## src/rtl/bracket_scan_ctrl.sv

```systemverilog
// Loop-skip sequencer: steps the PC Counter one address at a time to the matching
// bracket, tracking nesting depth, and reports done / error as one-cycle pulses.
module bracket_scan_ctrl #(
  parameter int              IW       = 8,
  parameter int              DW       = 8,
  parameter logic [IW-1:0]   OP_OPEN  = 8'h5B,
  parameter logic [IW-1:0]   OP_CLOSE = 8'h5D
) (
  input  logic          clk,
  input  logic          reset,
  input  logic          start,
  input  logic          dir,
  input  logic          abort,
  input  logic [IW-1:0] instr,
  input  logic          instr_valid,
  input  logic          pc_at_limit,
  output logic          pc_ce,
  output logic          pc_down,
  output logic          busy,
  output logic          done,
  output logic          error,
  output logic [DW-1:0] depth
);

  typedef enum logic [1:0] {
    IDLE = 2'd0,
    STEP = 2'd1,
    WAIT = 2'd2
  } state_t;

  localparam logic [DW-1:0] DEPTH_ONE = DW'(1);
  localparam logic [DW-1:0] DEPTH_MAX = '1;

  state_t        state, state_nxt;
  logic          pc_down_nxt;
  logic          done_nxt;
  logic          error_nxt;
  logic [DW-1:0] depth_nxt;
  logic          nest_in;
  logic          nest_out;

  // A bracket that opens in the scan direction nests deeper; the opposite one unwinds.
  function automatic logic opens_level(input logic [IW-1:0] op, input logic bwd);
    return bwd ? (op == OP_CLOSE) : (op == OP_OPEN);
  endfunction

  function automatic logic closes_level(input logic [IW-1:0] op, input logic bwd);
    return bwd ? (op == OP_OPEN) : (op == OP_CLOSE);
  endfunction

  // Depth saturates instead of wrapping; the caller turns saturation into an error.
  function automatic logic depth_full(input logic [DW-1:0] d);
    return d == DEPTH_MAX;
  endfunction

  assign nest_in  = opens_level(instr, pc_down);
  assign nest_out = closes_level(instr, pc_down);

  always_ff @(posedge clk) begin
    if (reset) begin
      state   <= IDLE;
      pc_down <= 1'b0;
      done    <= 1'b0;
      error   <= 1'b0;
      depth   <= '0;
    end else begin
      state   <= state_nxt;
      pc_down <= pc_down_nxt;
      done    <= done_nxt;
      error   <= error_nxt;
      depth   <= depth_nxt;
    end
  end

  always_comb begin
    state_nxt   = state;
    pc_down_nxt = pc_down;
    done_nxt    = 1'b0;
    error_nxt   = 1'b0;
    depth_nxt   = depth;
    case (state)
      IDLE: begin
        if (start) begin
          pc_down_nxt = dir;
          depth_nxt   = DEPTH_ONE;
          state_nxt   = STEP;
        end
      end
      STEP: begin
        if (abort) begin
          depth_nxt = '0;
          state_nxt = IDLE;
        end else if (pc_at_limit) begin
          error_nxt = 1'b1;
          state_nxt = IDLE;
        end else begin
          state_nxt = WAIT;
        end
      end
      WAIT: begin
        if (abort) begin
          depth_nxt = '0;
          state_nxt = IDLE;
        end else if (instr_valid) begin
          if (nest_in) begin
            if (depth_full(depth)) begin
              error_nxt = 1'b1;
              state_nxt = IDLE;
            end else begin
              depth_nxt = depth + DEPTH_ONE;
              state_nxt = STEP;
            end
          end else if (nest_out) begin
            depth_nxt = depth - DEPTH_ONE;
            if (depth == DEPTH_ONE) begin
              done_nxt  = 1'b1;
              state_nxt = IDLE;
            end else begin
              state_nxt = STEP;
            end
          end else begin
            state_nxt = STEP;
          end
        end
      end
      default: begin
        depth_nxt = '0;
        state_nxt = IDLE;
      end
    endcase
  end

  // pc_ce is masked by reset and abort so the PC never moves on a cancelled step.
  always_comb begin
    busy  = (state != IDLE);
    pc_ce = (state == STEP) && !pc_at_limit && !abort && !reset;
  end

endmodule

```

## config.mk

```make
export PLATFORM = asap7
export DESIGN_NAME = bracket_scan_ctrl
export DESIGN_NICKNAME = d
export VERILOG_FILES = /design/src/rtl/bracket_scan_ctrl.sv
export SDC_FILE = /design/constraint.sdc
export NUM_CORES = 1
export LEC_CHECK = 0
export BUFFER_PORTS_ARGS = -buffer_cell BUFx3_ASAP7_75t_R
export CAP_MARGIN = 40
export CORE_ASPECT_RATIO = 0.75
export CORE_MARGIN = 2
export CORE_UTILIZATION = 45
export CORNER = BC
export CTS_CLUSTER_SIZE = 8
export DETAILED_ROUTE_END_ITERATION = 16
export HOLD_SLACK_MARGIN = 2.0
export PLACE_DENSITY = 0.69
export SYNTH_ARGS = -nofsm -noshare
export SYNTH_HDL_FRONTEND = slang
export SYNTH_SLANG_ARGS = --single-unit
```

## constraint.sdc

```tcl
# times in ps, capacitances in fF
create_clock -name clk -period 490 [get_ports clk]
set_clock_uncertainty 5 [all_clocks]
set_input_delay 24.5 -clock clk [delete_from_list [all_inputs] [get_ports clk]]
set_output_delay 24.5 -clock clk [all_outputs]
set_load 3 [all_outputs]
```

==> Word-level counts from Yosys, hierarchy flattened <==
Index checks and enable logic that the tools add are counted.
{ "word_totals": {"regBits": 13, "output_inout_bits": 13, "in_bits": 15} }
{ "op_classes": {"eq_ne": 11, "n_mux": 28, "n_bitwise": 3, "addsub": 2, "n_reduce_logical": 12} }
{ "ops": {"columns": ["op", "count"], "rows": [
  ["$mux W8", 7],
  ["$pmux W8 S3", 1],
  ["$eq A8 B7 Y1 const B", 2],
  ["$mux W2", 7],
  ["$mux W1", 11],
  ["$add A8 B1 Y8 const B", 1],
  ["$eq A8 B1 Y1 const B", 1],
  ["$eq A8 B8 Y1 const B", 1],
  ["$ne A4 B4 Y1 const B", 2],
  ["$sub A8 B1 Y8 const B", 1],
  ["$pmux W2 S3", 1],
  ["$reduce_or A6 Y1", 1],
  ["$reduce_and A5 Y1", 1],
  ["$ne A2 B2 Y1 const B", 2],
  ["$reduce_and A2 Y1", 2],
  ["$logic_and A1 B1 Y1", 3],
  ["$logic_not A1 Y1", 3],
  ["$ne A3 B3 Y1 const B", 1],
  ["$not A1 Y1", 3],
  ["$eq A2 B1 Y1 const B", 1],
  ["$eq A2 B2 Y1 const B", 1],
  ["$logic_not A2 Y1", 1],
  ["$pmux W1 S2", 1],
  ["$reduce_bool A2 Y1", 1]
]} }

==> Logic depth before layout (Yosys ltp) <==
Gate-level depths: netlist of run 1.
{ "depth": {"word_depth": 7, "depth_mapped": 8} }

==> Worst setup path before layout of run 1 <==
OpenSTA, ideal clock, no wires.
{ "synth_timing": {"kind": "reg2reg", "start": "reg depth[1]", "end": "reg depth[2]", "path_stages_with_launch": 9, "path_buffers": 2, "required_ps": 469.9, "arrival_time_ps": 204.9, "setup_slack_ps": 265.0, "setup_ps": 15.1, "path_cell_list": "DFFHQNx1 BUFx6f OR5x1 OR3x1 OR3x2 OA21x2 BUFx6f OAI22x1 AO21x2"} }
{ "synth_between": {"elab_chain_len": 6, "word_cells_on_any_way": 11} }
{ "synth_lines": {"columns": ["element", "line_no", "text"], "rows": [
  ["start, declared", "22", "output logic [DW-1:0] depth"],
  ["start signal, assigned", "71", "depth <= depth_nxt;"],
  ["$sub A8 B1 Y8 or $add A8 B1 Y8 (tied branches)", "114, 110", null],
  ["$mux W8 (on tied branches)", "113, 106", null],
  ["$mux W8", "105", "if (nest_in) begin"],
  ["$mux W8", "104", "end else if (instr_valid) begin"],
  ["$mux W8", "101", "if (abort) begin"],
  ["$pmux W8 S3", "81", "case (state)"]
]} }
Parallel ways exist; a longest one is shown, timed or not. The select of a mux whose other input is x is not followed.
A chain may end at the register's enable or synchronous reset.

==> Worst setup path after layout of run 1 <==
{ "layout_timing": {"start": "reg depth[1]", "end": "reg depth[3]"} }
The elaborated chain is that of the path after synthesis.

==> metrics, run 1 <==
outcome complete, no violations; IO Pins 28; RSZ-0062 raised after global routing no; Hold Path End state[1]; area added between synthesis and finish 19.1%; nets 174; Crit. End Element register; setup ws final 250 ps; layout cell share with drive strength beyond 1 0.424; YS warnings 1; Power Total 0.0957 mW; Vias per Instance 6.91; Setup TNS 0 ps; Min Clock Period, post-route 240 ps; Post-Syn Area 15.4 µm²; Syn Area/Cell 0.116 µm²; syn_nets 148; slew at the pin closest to its max-slew limit 72.9 ps; clk slew on worst S/H paths 18 ps; ant diodes 0; # setup viols final 0; clk sink count 13; CP arrival 266 ps; drt initial violations 37; Final ANT Viol Nets 0; later-pin clock latency in the skew report 32 ps; DRC 0; remaining global-route overflow 0; Clock Path Buffers 2; Critical Path, Cell by Cell OR5x1 -> OR3x1 -> OR3x2 -> OA21x2 -> AND2x2 -> AO32x1; Mapped Cells 133; first-pass GRT wire length 585 µm; Vias 1340; fin crit share 0.489; Root Driver BUFx2; PD cells 5220 mW/mm²; Die Width 10.8 µm; min-delay worst type input port to register; post-placement worst setup slack 247 ps; Leakage 12.1 nW; Peak Freq 4.17 GHz; synthesized flop and latch total 13; floorplan row count 18; Top Family by Delay on Critical Path simple AND/OR/NAND/NOR gates; vias in the first global route 1216; TritonCTS clock tree done; Max stage delay on crit path 58 ps; Die Ht 9.07 µm; Total Routed Length 365 µm; Bufs and invs on worst path 0; largest net degree at the start of global routing 14; footprint of the multi-input gates 9.78 µm²; hold path depth 3; critical path type register to register; Worst VDD drop 0.00111 V; Seq. cell area 3.79 µm²; htree depth 1; FF-to-FF setup slack 250 ps; CTS buffer count 3; postcts setup bufs 0; Slew Viols, Final 0; drt wl/cell 1.88 µm; initial core utilization 0.473; top cell type's share of synthesized area 0.246; worst-path maximum fanout 13; filler cell count 179; hold_sp pc_at_limit; die area 97.5 µm²; worst reg2reg startpoint depth[1]; largest cells by area after synthesis DFFHQNx1 (25%), AND3x1 (8.0%), OA211x2 (6.1%), INVx1 (6.0%), AO21x1 (4.0%); Reg2Reg Depth 6; routability cong. 0.505; # port buffers 27; Total Routing Usage GR 0.0477; crit start category register; router iterations before antenna repair 2; register area share after synthesis 0.246; max-cap viol count 0; Netlist cell types 32; CP required 517 ps; post-DP HPWL 290 µm; core region area 32.5 µm²; Worst slew margin 0.772; Reg-to-Reg End depth[3]; area leader, netlist DFFHQNx1; Max stage delay cell, worst path DFFHQNx1; Final Hold Fails 0
==> cells in the final DEF (no fill, tap or decap), drive strengths merged, types with 3 or more instances in the layout <==
master,n
BUF,33
INV,21
AND3,14
DFFHQN,13
AO21,10
OA211,8
AND4,7
OR3,7
NOR2,5
AND2,5
NAND2,4
OAI21,4
AND5,4
OAI22,4
OA21,3
AO32,3
==> worst max path at each step <==
stage	from	endpoint	slack, ps	cells after the start
global placement	depth[1]	depth[3]	251	6
floorplan	depth[1]	depth[2]	265	8
global route	depth[1]	depth[3]	247	6
detailed placement	depth[1]	depth[3]	247	6
CTS	depth[1]	depth[3]	251	6
finish	depth[1]	depth[3]	250	6
==> worst reg2reg max path, stage by stage, from the launching register on <==
cell and delay, ps:
DFFHQNx1 58, OR5x1 42, OR3x1 26, OR3x2 30, OA21x2 35, AND2x2 24
AO32x1 21
==> sequential cells by signal, summed over array words and instances (netlist names) <==
register	flops
depth	8
pc_down	1
state	2
done	1
error	1
==> where the power goes <==
group	internal (mW)	leakage [nW]	switching, mW
Clock	0.0109	0.174	0.0144
Combinational	0.0141	9.79	0.0134
Sequential	0.0410	2.13	0.00187
Total	0.0660	12.1	0.0297
==> layer usage <==
| metal | global-route usage | part of all wire | routed length, µm |
|---|---|---|---|
| M2 | 0.106 | 0.39 | 143 |
| M4 | 0.0295 | 0.14 | 50 |
| M6 | 0 | 0 | 0 |
| M7 | 0 | 0 | 0 |
| M3 | 0.0816 | 0.43 | 156 |
| M5 | 0.0168 | 0.044 | 16 |
==> kinds of logic (layout without fill, tap and decap cells) <==
| group | count (synthesis) | in the layout | share of synthesized area |
|---|---|---|---|
| xor+xnor | 4 | 4 | 0.0417 |
| buf+inv | 29 | 54 | 0.118 |
| simple gates | 51 | 51 | 0.326 |
| compound gates | 36 | 36 | 0.268 |
| flops | 13 | 13 | 0.246 |
==> per-stage QoR <==
stage,hold WS [ps],cell area [µm²],util,std cells
floorplan,19.0,15.4,-,133
global placement,34.3,17.9,0.550,188
detailed placement,34.5,17.9,0.550,188
global route,6.44,18.3,0.564,194
CTS,7.28,18.3,0.564,194
finish,8.10,18.3,0.564,194
==> cells in the mapped netlist (all sizes together) <==
library cell  instances
INV                  21
AND3                 14
DFFHQN               13
AO21                 10
BUF                   8
OA211                 8
AND4                  7
OR3                   7
AND2                  5
NOR2                  5
AND5                  4
NAND2                 4
OAI21                 4
OAI22                 4
AO32                  3
OA21                  3
OR2                   2
OR5                   2
XNOR2                 2
XOR2                  2
AO22                  1
AOI211                1
AOI21                 1
NAND3                 1
OA22                  1
==> layout make-up <==
cell class	count	share of cell area
well taps	36	0.0572
multi-input cells	91	0.533
repair buffers	29	0.137
inverters	21	0.0501
clock buffers	4	0.0159
flip-flops and latches	13	0.207
==> what timing repair did <==
action	CTS	global route
resized for setup	0	0
endpoints found under the hold margin	3	0
hold buffers	2	0
No activity file was read; power rests on OpenSTA's default activity.
==> inputs of run 2 (changes only) <==
==> constraint.sdc (replaced) <==
# times in ps, capacitances in fF
create_clock -name clk -period 230 [get_ports clk]
set_clock_uncertainty 5 [all_clocks]
set_input_delay 11.5 -clock clk [delete_from_list [all_inputs] [get_ports clk]]
set_output_delay 11.5 -clock clk [all_outputs]
set_load 3 [all_outputs]
==> run 2 against run 1 <==
Critical path depth stayed put. Power is 120% higher. Largest power group unchanged. Combinational power increased by 140%. Highest routed layer unchanged. Worst setup slack worse by 240 ps. Critical endpoint unchanged. Count of clock-buffer cells in the layout is the same.
==> metrics, run 2 (same netlist as run 1, synthesis figures left out) <==
core region area 32.5 µm²; area added between synthesis and finish 25.6%; layout cell share with drive strength beyond 1 0.465; Crit. End Element register; Total Routing Usage GR 0.0506; post-DP HPWL 311 µm; IO Pins 28; Vias per Instance 6.71; placed inst area 18.6 µm²; commonest non-fill, non-tap cells in the layout BUFx3 (35), INVx1 (21), AND3x1 (14); post-route insts no fill 206; fin area 19.3 µm²; vias in the first global route 1248; Most flops, register depth; setup ws final 9.36 ps; routability cong. 0.506; Die Width 10.8 µm; Leakage 13.4 nW; critical path type register to register; largest net degree at the start of global routing 14; Clock Path Buffers 2; crit start category register; worst-path maximum fanout 13; router iterations before antenna repair 2; hold_sp dir; post-placement worst setup slack 8.60 ps; most common cell after layout, fill and taps aside BUFx3; Setup TNS 0 ps; Total Routed Length 385 µm; CP required 256 ps; clk slew on worst S/H paths 19 ps; nets 186; clk sink count 13; remaining global-route overflow 0; ant diodes 0; CTS buffer count 3; # setup viols final 0; DRC 0; postcts setup bufs 0; fin crit share 0.959; Root Driver BUFx2; Final ANT Viol Nets 0; Die Ht 9.07 µm; Vias 1383; Worst slew margin 0.853; first-pass GRT wire length 629 µm; worst reg2reg startpoint depth[2]; post-cts resize count 0; drt wl/cell 1.87 µm; largest registers depth: 8 flops, state: 2 flops; slew at the pin closest to its max-slew limit 47.1 ps; Min Clock Period, post-route 221 ps; Peak Freq 4.53 GHz; floorplan row count 18; drt initial violations 14; TritonCTS clock tree done; worst setup path startpoint depth[2]; min-delay worst type input port to register; Worst VDD drop 0.00260 V; Slew Viols, Final 0; htree depth 1; PD cells 10700 mW/mm²; CP arrival 247 ps; max-cap viol count 0; RSZ-0062 raised after global routing no; Final Hold Fails 0; later-pin clock latency in the skew report 31 ps; cts hold-fix bufs 6; initial core utilization 0.473; placed cell count 196; # port buffers 27; Hold WS 5.15 ps; die area 97.5 µm²; outcome complete, no violations; max reg flops 8
run 2: cell types whose count changed in the layout (fill, tap and decap cells not counted), sizes merged:
cell,before,now
BUF,33,45
run 2: final cells by class:
type | count | area (µm²)
Clock buffer | 4 | 0.292
Fill cell | 201 | 13.2
Inverter | 21 | 0.919
Multi-Input combinational cell | 91 | 9.78
Sequential cell | 13 | 3.79
Tap cell | 36 | 1.05
Timing Repair Buffer | 41 | 3.50
run 2: stage by stage:
| step | utilization | total power, mW |
|---|---|---|
| finish | 0.594 | 0.207 |
| global route | 0.594 | 0.212 |
| CTS | 0.594 | 0.207 |
| detailed placement | 0.572 | 0.155 |
| global placement | 0.572 | 0.154 |
| floorplan | - | 0.141 |
run 2: path summary, 6_finish.rpt:
check | endpoint | slack [ps] | cells past startpoint
worst min register to register | depth[0] | 52 | 2
worst max register to register | depth[3] | 9 | 6
worst min-delay path | pc_down | 5 | 4
worst max-delay path | depth[3] | 9 | 6
run 2: worst max-delay path, cell delays in order (launching register included):
cell and delay, ps:
DFFHQNx1 39, OR5x1 38, OR3x1 27, OR3x2 30, OA21x2 34, AND2x2 24
AO32x1 21
run 2: per-layer routing:
metal	wire length [µm]	global-route usage	up-vias	share of wire
M1	-	-	554	-
M2	148	0.112	709	0.38
M3	167	0.0908	103	0.43
M4	51	0.0291	17	0.13
M5	17	0.0151	0	0.044
M6	0	0	0	0
M7	0	0	-	0
run 2: report_power, final:
part	internal, mW	switching [mW]	total (mW)
logic	0.0328	0.0323	0.0651
clock network	0.0231	0.0294	0.0525
registers	0.0874	0.00154	0.0889
total	0.143	0.0633	0.207
==> inputs of run 3 (changes only) <==
--- a/config.mk
+++ b/config.mk
@@ -15,6 +15,7 @@
 export DETAILED_ROUTE_END_ITERATION = 16
 export HOLD_SLACK_MARGIN = 2.0
 export PLACE_DENSITY = 0.69
+export RECOVER_POWER = 100
 export SYNTH_ARGS = -nofsm -noshare
 export SYNTH_HDL_FRONTEND = slang
 export SYNTH_SLANG_ARGS = --single-unit
==> run 3 against run 2 <==
Maximum frequency grew 0.25%. Via count grew 2.3%. Utilization shrank 0.63 points. Critical path type unchanged. Critical endpoint unchanged. Largest cell class unchanged.
==> metrics, run 3 (same netlist as run 1, synthesis figures left out) <==
outcome complete, no violations; post-placement worst setup slack 8.60 ps; drt wl/cell 1.87 µm; initial core utilization 0.473; Total Routed Length 385 µm; remaining global-route overflow 0; clk sink count 13; drt initial violations 17; commonest non-fill, non-tap cells in the layout BUFx2 (24), INVx1 (21), BUFx3 (21); Final Hold Fails 0; Root Driver BUFx2; area added between synthesis and finish 24.2%; largest registers depth: 8 flops, state: 2 flops; first-pass GRT wire length 629 µm; Vias per Instance 6.87; clk slew on worst S/H paths 19 ps; worst setup path startpoint depth[2]; slew at the pin closest to its max-slew limit 47.1 ps; Reg2Reg Depth 6; Psw 0.0629 mW; layout cell share with drive strength beyond 1 0.465; min-delay worst type input port to register; setup ws final 9.91 ps; CP arrival 246 ps; TritonCTS clock tree done; # port buffers 27; Peak Freq 4.54 GHz; worst-path maximum fanout 13; Die Width 10.8 µm; sequential fraction of design power 0.433; Worst VDD drop 0.00259 V; router iterations before antenna repair 2; CTS buffer count 3; CP required 256 ps; Worst slew margin 0.853; Crit. End Element register; most common cell after layout, fill and taps aside BUFx2; Hold WS 5.42 ps; Reg-to-Reg End depth[3]; filler cell count 202; DRC 0; ant diodes 0; Min Clock Period, post-route 220 ps; crit start category register; Sw Share 0.307; IO Pins 28; floorplan row count 18; final core utilization 0.588; post-route insts no fill 206; Power Total 0.205 mW; worst reg2reg startpoint depth[2]; FF-to-FF setup slack 10 ps; Vias 1415; Comb pwr share 0.312; # setup viols final 0; placed inst area 18.6 µm²; critical path type register to register; internal power 0.142 mW; fin area 19.1 µm²; fin crit share 0.957; Most flops, register depth; core region area 32.5 µm²; htree depth 1; post-DP HPWL 311 µm; max-cap viol count 0; max reg flops 8; routability cong. 0.506; postcts setup bufs 0; placed cell count 196; vias in the first global route 1248; die area 97.5 µm²; power share of the clock group 0.255; largest net degree at the start of global routing 14; PD cells 10700 mW/mm²; hold_sp dir; Setup TNS 0 ps; later-pin clock latency in the skew report 31 ps; Hold Path End pc_down; nets 186; Total Routing Usage GR 0.0506; RSZ-0062 raised after global routing no; Slew Viols, Final 0; Die Ht 9.07 µm; Final ANT Viol Nets 0; hold path depth 4; Clock Path Buffers 2; Leakage 12.8 nW
-- run 3: cell type report --
cell class	count	area, µm²	area share
clock buffers	4	0.292	0.0152
multi-input cells	91	9.78	0.511
inverters	21	0.919	0.0480
well taps	36	1.05	0.0549
repair buffers	41	3.30	0.172
flip-flops and latches	13	3.79	0.198
-- run 3: timing repair --
item,4_1_cts,5_1_grt
resized for setup,0,0
setup endpoints to repair,0,0
hold endpoints to repair,5,0
hold buffers,6,0
-- run 3: how the worst max path moves through the flow --
stage	slack, ps	cells past startpoint	end
floorplan	5	8	depth[2]
global placement	12	6	depth[3]
detailed placement	9	6	depth[3]
CTS	13	6	depth[3]
global route	8	6	depth[3]
finish	10	6	depth[3]
-- run 3: critical path, cell delays in order (launching register included) --
cell	delay (ps)
DFFHQNx1	38
OR5x1	38
OR3x1	27
OR3x2	30
OA21x2	34
AND2x2	24
AO32x1	21
-- run 3: power by group through the flow --
| stage | clock network [mW] | logic, mW | registers, mW |
|---|---|---|---|
| floorplan | 0 | 0.0496 | 0.0917 |
| global placement | 0 | 0.0621 | 0.0921 |
| detailed placement | 0 | 0.0629 | 0.0921 |
| CTS | 0.0534 | 0.0650 | 0.0889 |
| global route | 0.0555 | 0.0667 | 0.0889 |
| finish | 0.0523 | 0.0642 | 0.0889 |
-- run 3: metal layers --
| layer | track usage | wire length, µm | vias to the layer above |
|---|---|---|---|
| M7 | 0 | 0 | - |
| M6 | 0 | 0 | 0 |
| M5 | 0.0151 | 17 | 0 |
| M4 | 0.0291 | 52 | 17 |
| M3 | 0.0908 | 168 | 111 |
| M2 | 0.112 | 146 | 733 |
| M1 | - | - | 554 |
